==> src/rtl/cmd_block_sequencer.sv <==
// Host command front end: parses header/payload words, assembles a block for the cipher
// core, waits for its done pulse (with timeout) and streams the result back word by word.
module cmd_block_sequencer #(
    parameter int unsigned WORD_W      = 32,
    parameter int unsigned BLOCK_WORDS = 4,
    parameter int unsigned CFG_W       = 8,
    parameter int unsigned TIMEOUT     = 1024
) (
    input  logic                          clock,
    input  logic                          reset_n,
    input  logic                          in_valid,
    input  logic [WORD_W-1:0]             in_data,
    output logic                          in_ready,
    output logic                          core_start,
    output logic [WORD_W*BLOCK_WORDS-1:0] core_block,
    output logic [CFG_W-1:0]              core_cfg,
    input  logic                          core_done,
    input  logic [WORD_W*BLOCK_WORDS-1:0] core_result,
    output logic                          out_valid,
    output logic [WORD_W-1:0]             out_data,
    input  logic                          out_ready,
    output logic                          busy,
    output logic                          err
);

    localparam int unsigned BLOCK_W = WORD_W * BLOCK_WORDS;
    localparam int unsigned IDX_W   = (BLOCK_WORDS > 1) ? $clog2(BLOCK_WORDS) : 1;
    localparam int unsigned CNT_W   = $clog2(TIMEOUT);
    localparam logic [IDX_W-1:0] LAST_IDX = IDX_W'(BLOCK_WORDS - 1);
    localparam logic [CNT_W-1:0] CNT_MAX  = CNT_W'(TIMEOUT - 1);
    localparam logic [3:0] OP_LOAD = 4'd0;
    localparam logic [3:0] OP_CFG  = 4'd3;

    typedef enum logic [2:0] {StIdle, StCfg, StLoad, StStart, StBusy, StDrain} state_e;

    state_e             state_q, state_d;
    logic [IDX_W-1:0]   idx_q, idx_d;
    logic [CNT_W-1:0]   cnt_q, cnt_d;
    logic [BLOCK_W-1:0] block_q, block_d;
    logic [BLOCK_W-1:0] result_q, result_d;
    logic [CFG_W-1:0]   cfg_q, cfg_d;
    logic               err_q, err_d;
    logic               in_ready_q, in_ready_d;
    logic               core_start_q, core_start_d;
    logic               out_valid_q, out_valid_d;
    logic               busy_q, busy_d;
    logic               accept, emit;

    assign accept = in_valid & in_ready_q;
    assign emit   = out_valid_q & out_ready;

    always_comb begin
        state_d  = state_q;
        idx_d    = idx_q;
        cnt_d    = cnt_q;
        block_d  = block_q;
        result_d = result_q;
        cfg_d    = cfg_q;
        err_d    = err_q;
        unique case (state_q)
            StIdle: begin
                if (accept && in_data[WORD_W-2]) begin
                    err_d = 1'b0;
                    case (in_data[3:0])
                        OP_LOAD: begin
                            state_d = StLoad;
                            idx_d   = '0;
                        end
                        OP_CFG:  state_d = StCfg;
                        default: err_d = 1'b1;
                    endcase
                end
            end
            StCfg: begin
                if (accept) begin
                    cfg_d   = in_data[CFG_W-1:0];
                    state_d = StIdle;
                end
            end
            StLoad: begin
                // every word here is payload, the header flag is not decoded
                if (accept) begin
                    block_d[idx_q*WORD_W +: WORD_W] = in_data;
                    if (idx_q == LAST_IDX) begin
                        state_d = StStart;
                        idx_d   = '0;
                    end else begin
                        idx_d = idx_q + 1'b1;
                    end
                end
            end
            StStart: begin
                cnt_d   = '0;
                state_d = StBusy;
            end
            StBusy: begin
                // done takes priority over a coincident timeout
                if (core_done) begin
                    result_d = core_result;
                    idx_d    = '0;
                    state_d  = StDrain;
                end else if (cnt_q == CNT_MAX) begin
                    err_d   = 1'b1;
                    state_d = StIdle;
                end else begin
                    cnt_d = cnt_q + 1'b1;
                end
            end
            StDrain: begin
                if (emit) begin
                    if (idx_q == LAST_IDX) begin
                        idx_d   = '0;
                        state_d = StIdle;
                    end else begin
                        idx_d = idx_q + 1'b1;
                    end
                end
            end
            default: state_d = StIdle;
        endcase

        in_ready_d   = (state_d == StIdle) || (state_d == StCfg) || (state_d == StLoad);
        core_start_d = (state_d == StStart);
        out_valid_d  = (state_d == StDrain);
        busy_d       = (state_d != StIdle);
    end

    always_ff @(posedge clock or negedge reset_n) begin
        if (!reset_n) begin
            state_q      <= StIdle;
            idx_q        <= '0;
            cnt_q        <= '0;
            block_q      <= '0;
            result_q     <= '0;
            cfg_q        <= '0;
            err_q        <= 1'b0;
            in_ready_q   <= 1'b1;
            core_start_q <= 1'b0;
            out_valid_q  <= 1'b0;
            busy_q       <= 1'b0;
        end else begin
            state_q      <= state_d;
            idx_q        <= idx_d;
            cnt_q        <= cnt_d;
            block_q      <= block_d;
            result_q     <= result_d;
            cfg_q        <= cfg_d;
            err_q        <= err_d;
            in_ready_q   <= in_ready_d;
            core_start_q <= core_start_d;
            out_valid_q  <= out_valid_d;
            busy_q       <= busy_d;
        end
    end

    assign in_ready   = in_ready_q;
    assign core_start = core_start_q;
    assign core_block = block_q;
    assign core_cfg   = cfg_q;
    assign out_valid  = out_valid_q;
    assign out_data   = result_q[idx_q*WORD_W +: WORD_W];
    assign busy       = busy_q;
    assign err        = err_q;

endmodule

==> config.mk <==
export PLATFORM = ihp-sg13g2
export DESIGN_NAME = cmd_block_sequencer
export DESIGN_NICKNAME = d
export VERILOG_FILES = /design/src/rtl/cmd_block_sequencer.sv
export SDC_FILE = /design/constraint.sdc
export NUM_CORES = 1
export LEC_CHECK = 0
export ABC_AREA = 0
export BUFFER_PORTS_ARGS = -buffer_cell sg13g2_buf_2
export CAP_MARGIN = 0
export CORE_MARGIN = 25
export CORE_UTILIZATION = 45
export DETAILED_ROUTE_END_ITERATION = 7
export PLACE_DENSITY_LB_ADDON = 0.3
export SLEW_MARGIN = 20
export SYNTH_ARGS = -nofsm -noshare
export SYNTH_HDL_FRONTEND = slang
export SYNTH_SLANG_ARGS = --single-unit
export TNS_END_PERCENT = 5
==> constraint.sdc <==
create_clock -name clock -period 1.6 [get_ports clock]
set_clock_uncertainty 0.15 [all_clocks]
set_input_delay 0.4 -clock clock [delete_from_list [all_inputs] [get_ports clock]]
set_output_delay 0.4 -clock clock [all_outputs]
set_load 0.005 [all_outputs]
==> impl_metrics.tcl, run 1 <==
set metrics [dict create \
    finalMaxSlewViolations 0 \
    nets 1368 \
    whs_ps 133 \
    globalplace.congestion 0.621 \
    synth_cell_type_count 32 \
    critPathMostFrequentCell "buf_16" \
    start_kind "register" \
    dr.pass1.iters 4 \
    comb_power_share 0.226 \
    grt_pass1_wl_um 67300 \
    cp_top_family "buffers and inverters" \
    finalHoldViolations 0 \
    start_util 0.461 \
    top_layer "Metal5" \
    cp_slowest_stage_delay_ps 250 \
    drt_iter0_drc 271 \
    min_path_type "in -> reg" \
    synth-main-ff-cell "dfrbpq_1" \
    internal_power_mw 20.8 \
    rsz0062_at_grt "yes" \
    synth_area_leaders "dfrbpq_1, mux2_1, mux4_1, buf_8, buf_2" \
    syn_nets 911 \
    antenna_found_initial 0 \
    placed_cell_area_mm2 0.0257 \
    period_share 0.993 \
    required_ps 1050 \
    powerDensity_mw_per_mm2 923 \
    timing.fmax_mhz 629 \
    clkTransAtPathRegs_ps 30 \
    max_cap_viol_count 0 \
    track_usage 0.0821 \
    num_tap_cells 0 \
    h-tree-depth 3 \
    syn_area_mm2 0.0218 \
    rows 57 \
    clock_latency_ps 300 \
    crit_type "reg -> out" \
    crit_buf_inv 3 \
    crit_slowest_cell "mux4_1" \
    seq_area_frac_synth 0.637 \
    antenna_left 0 \
    viasPerCell 6.05 \
    worstMarginPinSlew_ps 268 \
    ys_seq_elements 284 \
    setup-tns-final_ps 0 \
    die_area_mm2 0.0731 \
    io_buffer_count 337 \
    finalWorstSetupSlack_ps 10.5 \
    yosysTopAreaCellShare 0.637 \
    finalSetupViolCount 0 \
    root_buffer "buf_8" \
    detail_route.wl_per_cell_um 38.7 \
    grt_max_degree 9 \
    totalWireLength_um 46600 \
    cp_max_fo 7 \
    wl_metal3_um 26000 \
    r2r_slack_ps 160 \
    end_kind "output port" \
    metal4WireLength_um 248 \
    cts_sinks 284 \
    post-place-ws_ps 26.8 \
    clock_path_buffers 3 \
    die_w_um 270 \
    fin_crit_ps 1590 \
    drv_fanout 0 \
    fin_area_mm2 0.0279 \
    p_sw_frac 0.194 \
    synth_area_leader_cell "dfrbpq_1" \
    core_area_mm2 0.0474 \
    status "finished, final reports clean" \
    leakagePower_nw 1480 \
    arrival_ps 1040 \
    numCtsBuffers 45 \
    diodes 0 \
    wl_metal2_um 20400 \
    dieHeight_um 270 \
    total_power_mw 25.8 \
    peakVddDrop_mv 11.8 \
    place_hpwl_um 37600 \
    grt-ovfl-total 0 \
    path_cells "buf_16 -> buf_16 -> mux4_1 -> buf_2" \
    synth-warning-count 1 \
    grt_pass1_vias 8439 \
    relSlewSlack 0.893 \
    seq_power_share 0.539 \
    via_count 7294 \
    tritoncts "done" \
    post_route_cells_drive_above_1_share 0.394 \
    synth_area_per_cell_um2 29.3 \
    io_pins 338 \
    p_switching_mw 5.01 \
    synth_cells 746 \
    fillers 2202 \
    power_frac_clock 0.236 \
    area_growth_pct 27.8 \
    drc 0 \
]
-- per-stage QoR --
stage                     cells   util
after global placement     1151  0.543
final                      1206  0.589
after detailed placement   1152  0.543
after global routing       1206  0.589
after floorplan             746      -
after CTS                  1203  0.589
-- registers in the layout, indices dropped and copies added, names as in the netlist --
| signal | flops |
|---|---|
| in_ready | 1 |
| cnt_q | 10 |
| err | 1 |
| state_q | 3 |
| idx_q | 2 |
| core_cfg | 8 |
| core_block | 128 |
| core_start | 1 |
| result_q | 128 |
| busy | 1 |
| out_valid | 1 |
-- per-layer routing --
metal,GRT usage,vias up
Metal1,-,3895
Metal2,0.162,3366
Metal3,0.164,31
Metal4,0,2
Metal5,0,-
-- cells by family (layout without fill, tap and decap cells) --
kind of cell,count (synthesis),count (layout),synth area share
buffers and inverters,60,520,0.0387
muxes,298,298,0.277
and+or+nand+nor,75,75,0.0335
AOI/OAI and AO/OA,29,29,0.0141
DFF,284,284,0.637
-- worst register-to-register path, stage by stage (launching register included) --
cell and delay [ps]:
dfrbpq_1 260, nand2b_2 110, nand2b_2 170, buf_1 180, nor3_2 180, and4_1 200, o21ai_1 70
-- placed cells by master (no fill, tap or decap), types with 4 or more instances in the layout --
master    synthesis  final
nor2_1           14     14
dfrbpq_1        284    282
mux2_1          266    266
buf_4             5     14
o21ai_1          10     10
buf_16            1     46
mux4_1           32     32
a21o_1            8      8
inv_1             8      8
nand2_1          15     15
buf_2            13    364
a21oi_1           6      6
nor4_1            5      5
buf_1            13     48
and4_1            5      5
buf_8            20     39
nand2b_1          4      4
nand3_1           6      6
nand4_1           5      5
-- cell usage after synthesis, drive strengths merged, types with 6 or more instances --
cell / instances
a21o: 8
a21oi: 6
buf: 52
dfrbpq: 284
inv: 8
mux2: 266
mux4: 32
nand2: 15
nand2b: 6
nand3: 6
nor2: 17
o21ai: 10
-- worst paths after layout --
kind	cells past startpoint	endpoint	startpoint
max	4	out_data[20]	idx_q[1]
min	2	result_q[22]	core_result[22]
max reg2reg	6	cnt_q[7]	state_q[2]
min reg2reg	2	err	err
max in group asynchronous	4	result_q[85]	reset_n
min in group asynchronous	1	result_q[24]	reset_n
-- layout make-up --
type / instances / area (um^2) / share of cell area
inverter: 8 / 43.5 / 0.00156
clock buffer: 49 / 2030 / 0.0726
sequential: 284 / 13900 / 0.499
multi-input combinational: 402 / 7090 / 0.254
clock inverter: 1 / 10.9 / 0.000390
timing repair buffer: 462 / 4830 / 0.173
-- timing repair --
item | CTS | global route
hold buffers | 0 | 0
endpoints found under the setup margin | 32 | 32
gates resized for setup | 9 | 1
setup buffers | 1 | 3
-- power groups by stage --
stage                     sequential [mW]  clock [mW]  combinational [mW]
after global placement               14.0           0                5.68
after detailed placement             14.0           0                5.72
after CTS                            13.9        6.15                5.88
after global routing                 14.1        6.41                6.30
final                                13.9        6.08                5.82
after floorplan                      13.7           0                3.58
Power figures use the tool's default switching activity.
==> run 2, diff against run 1 <==
--- a/config.mk
+++ b/config.mk
@@ -8,6 +8,7 @@
 export ABC_AREA = 0
 export BUFFER_PORTS_ARGS = -buffer_cell sg13g2_buf_2
 export CAP_MARGIN = 0
+export CORE_ASPECT_RATIO = 2
 export CORE_MARGIN = 25
 export CORE_UTILIZATION = 45
 export DETAILED_ROUTE_END_ITERATION = 7
==> impl_metrics.tcl, run 2 (synthesis results as in run 1) <==
set metrics [dict create \
    status "finished, final reports clean" \
    crit_buf_inv 3 \
    critPathMostFrequentCell "buf_8" \
    r2r_slack_ps 180 \
    hold_start "err" \
    numCtsBuffers 45 \
    h-tree-depth 3 \
    min_path_type "reg -> reg" \
    cp_top_family "buffers and inverters" \
    layout_common_cells "buf_2, dfrbpq_1, mux2_1" \
    area_growth_pct 29.7 \
    total_power_mw 26.4 \
    worstMarginPinSlew_ps 277 \
    peakVddDrop_mv 16.0 \
    cts_sinks 284 \
    post-place-ws_ps -40.0 \
    period_share 0.980 \
    finalHoldViolations 0 \
    totalWireLength_um 47800 \
    finalSetupViolCount 0 \
    io_pins 338 \
    num_tap_cells 0 \
    multi_input_area_mm2 0.00709 \
    antenna_found_initial 0 \
    grt_pass1_wl_um 69500 \
    clkTransAtPathRegs_ps 20 \
    post_route_cells_drive_above_1_share 0.396 \
    end_kind "output port" \
    detail_route.wl_per_cell_um 39.1 \
    finalMaxSlewViolations 0 \
    rsz0062_at_grt "yes" \
    root_buffer "buf_16" \
    layout_commonest_cell "buf_2" \
    crit_type "reg -> out" \
    dr.pass1.iters 6 \
    reg2reg_to "result_q[92]" \
    via_count 7358 \
    fillers 2296 \
    place_hpwl_um 39000 \
    arrival_ps 1020 \
    powerDensity_mw_per_mm2 931 \
    cp.depth 4 \
    min_path_cells 2 \
    finalWorstSetupSlack_ps 32.5 \
    min_to "err" \
    grt_pass1_vias 8418 \
    diodes 0 \
    core_area_mm2 0.0481 \
    nets 1384 \
    start_kind "register" \
    antenna_left 0 \
    grt-ovfl-total 0 \
    drt_iter0_drc 211 \
    dieHeight_um 362 \
    fin_crit_ps 1570 \
    leakagePower_nw 1490 \
    drc 0 \
    globalplace.congestion 0.599 \
    grt_max_degree 9 \
    drv_fanout 0 \
    required_ps 1050 \
    clock_path_buffers 3 \
    r2r-start "state_q[2]" \
    cp_slowest_stage_delay_ps 230 \
    postLayoutCoreUtil 0.589 \
    start_util 0.455 \
    relSlewSlack 0.889 \
    path_cells "buf_8 -> buf_8 -> mux4_1 -> buf_2" \
    cts_hold_buf 0 \
    fin_area_mm2 0.0283 \
    post-cts-setup-buffers 0 \
    die_w_um 206 \
    regArea_mm2 0.0139 \
    io_buffer_count 337 \
    tritoncts "done" \
    placed_cell_area_mm2 0.0260 \
    cp_max_fo 7 \
    r2r_cells 6 \
    crit_slowest_cell "mux4_1" \
    track_usage 0.0845 \
    max_cap_viol_count 0 \
    timing.fmax_mhz 638 \
    die_area_mm2 0.0744 \
    clock_latency_ps 260 \
    viasPerCell 6.02 \
    rows 82 \
]
[run 2: layout make-up]
cell class	instances	area share
clock buffers	49	0.0785
clock inverters	1	0.000384
inverters	8	0.00154
multi-input cells	402	0.250
flip-flops and latches	284	0.491
repair buffers	478	0.178
[run 2: report_power, final]
group          internal (mW)  total (mW)  switching (mW)
combinational           3.80        5.91            2.11
sequential              13.0        13.9           0.905
clock                   4.46        6.55            2.09
total                   21.3        26.4            5.10
[run 2: worst max path at each step]
stage,start,to,slack [ps]
detailed placement,in_valid,core_block[94],-40
CTS,idx_q[1],out_data[27],-30
global placement,in_valid,busy,-20
global route,idx_q[1],out_data[7],-70
finish,idx_q[1],out_data[22],30
floorplan,in_valid,core_block[2],60
[run 2: through the flow]
stage | hold slack (ps) | setup TNS [ps] | instances
after floorplan | 119 | 0 | 746
after global placement | 145 | -26.8 | 1172
after detailed placement | 143 | -159 | 1172
after CTS | 131 | -295 | 1222
after global routing | 120 | -1060 | 1222
final | 148 | 0 | 1222
[run 2: metal layers]
metal   vias to the layer above  wire, um  global-route usage  share of wire
Metal1                     3941         -                   -              -
Metal2                     3385     23200               0.189           0.49
Metal5                        -         0                   0              0
Metal4                        0       125                   0         0.0026
Metal3                       32     24500               0.152           0.51
[run 2: tightest hold or removal path, stage by stage (launching register included)]
cell      delay [ps]
dfrbpq_1         180
a21oi_1           50
nor2_1            30
[run 2: timing repair]
action	in CTS	in global routing
setup endpoints to repair	28	24
resized for setup	7	2
hold endpoints to repair	0	0
==> run 3, diff against run 2 <==
--- a/config.mk
+++ b/config.mk
@@ -9,10 +9,11 @@
 export BUFFER_PORTS_ARGS = -buffer_cell sg13g2_buf_2
 export CAP_MARGIN = 0
 export CORE_ASPECT_RATIO = 2
-export CORE_MARGIN = 25
+export CORE_MARGIN = 35
 export CORE_UTILIZATION = 45
 export DETAILED_ROUTE_END_ITERATION = 7
 export PLACE_DENSITY_LB_ADDON = 0.3
+export REMOVE_ABC_BUFFERS = 1
 export SLEW_MARGIN = 20
 export SYNTH_ARGS = -nofsm -noshare
 export SYNTH_HDL_FRONTEND = slang
==> impl_metrics.tcl, run 3 (synthesis results as in run 1) <==
set metrics [dict create \
    status "finished, final reports clean" \
    arrival_ps 1020 \
    crit_buf_inv 3 \
    cts_sinks 284 \
    leakagePower_nw 1490 \
    period_share 0.982 \
    required_ps 1050 \
    drt_iter0_drc 253 \
    globalplace.congestion 0.612 \
    post_route_cells_drive_above_1_share 0.394 \
    max_cap_viol_count 0 \
    r2r_slack_ps 100 \
    tritoncts "done" \
    via_count 7418 \
    detail_route.wl_per_cell_um 42.9 \
    finalHoldViolations 0 \
    finalWorstSetupSlack_ps 28.4 \
    timing.fmax_mhz 636 \
    grt_pass1_wl_um 73500 \
    fin_crit_ps 1570 \
    start_kind "register" \
    crit_slowest_cell "mux4_1" \
    antenna_left 0 \
    core_area_mm2 0.0476 \
    num_tap_cells 0 \
    viasPerCell 6.14 \
    peakVddDrop_mv 12.3 \
    powerDensity_mw_per_mm2 944 \
    area_growth_pct 27.9 \
    io_pins 338 \
    root_buffer "buf_16" \
    critPathMostFrequentCell "buf_2" \
    postLayoutCoreUtil 0.587 \
    post-place-ws_ps -8.74 \
    io_buffer_count 337 \
    grt-ovfl-total 0 \
    diodes 0 \
    cp_slowest_stage_delay_ps 250 \
    dr.pass1.iters 4 \
    finalMaxSlewViolations 0 \
    relSlewSlack 0.891 \
    rsz0062_at_grt "yes" \
    place_hpwl_um 42700 \
    end_kind "output port" \
    final_cells 1209 \
    dp_cells 1157 \
    antenna_found_initial 0 \
    die_w_um 226 \
    cp_top_family "buffers and inverters" \
    path_cells "buf_16 -> buf_2 -> mux4_1 -> buf_2" \
    whs_ps 163 \
    cts_hold_buf 0 \
    min_path_type "reg -> reg" \
    layout_commonest_cell "buf_2" \
    cp_max_fo 8 \
    die_area_mm2 0.0862 \
    drc 0 \
    finalSetupViolCount 0 \
    rows 81 \
    drv_fanout 0 \
    grt_pass1_vias 8481 \
    layout_common_cells "buf_2, dfrbpq_1, mux2_1" \
    nets 1371 \
    start_util 0.459 \
    clkTransAtPathRegs_ps 20 \
    h-tree-depth 3 \
    total_power_mw 26.4 \
    crit_type "reg -> out" \
    clock_path_buffers 3 \
    dieHeight_um 382 \
    clock_latency_ps 270 \
    numCtsBuffers 45 \
    worstMarginPinSlew_ps 273 \
    grt_max_degree 9 \
    totalWireLength_um 51900 \
    track_usage 0.0780 \
]
## run 3: where the power goes
| part | total (mW) | switching, mW | internal (mW) |
|---|---|---|---|
| Sequential | 13.9 | 0.891 | 13.0 |
| Combinational | 5.90 | 2.23 | 3.66 |
| Clock | 6.59 | 2.13 | 4.46 |
| Total | 26.4 | 5.26 | 21.1 |
## run 3: per-layer routing
layer,up-vias,wire length [um],global-route usage
Metal1,3910,-,-
Metal2,3453,23000,0.160
Metal3,51,28700,0.152
Metal4,4,158,0
Metal5,-,15,0
## run 3: layout make-up
| class | instances | area [um^2] |
|---|---|---|
| clock inverter | 1 | 10.9 |
| sequential | 284 | 13900 |
| clock buffer | 49 | 2220 |
| fill | 2223 | 19700 |
| timing repair buffer | 465 | 4660 |
| multi-input combinational | 402 | 7090 |
| inverter | 8 | 43.5 |
## run 3: timing repair
item	CTS	global route
setup buffers	2	0
setup endpoints to repair	31	30
gates resized for setup	7	0
## run 3: final timing paths
path	depth (start not counted)	startpoint	to
setup / recovery	4	idx_q[1]	out_data[20]
max in group asynchronous	4	reset_n	result_q[29]
min in group asynchronous	2	reset_n	idx_q[0]
hold / removal	1	result_q[91]	result_q[91]
setup reg to reg	6	state_q[2]	cnt_q[2]
hold reg to reg	1	result_q[91]	result_q[91]
## run 3: per-stage QoR
stage                     cell area, um^2  TNS (ps)
after global placement              25600         0
final                               27900         0
after CTS                           27900     -63.9
after detailed placement            25600     -49.2
after global routing                27900      -882
after floorplan                     21000   -339710
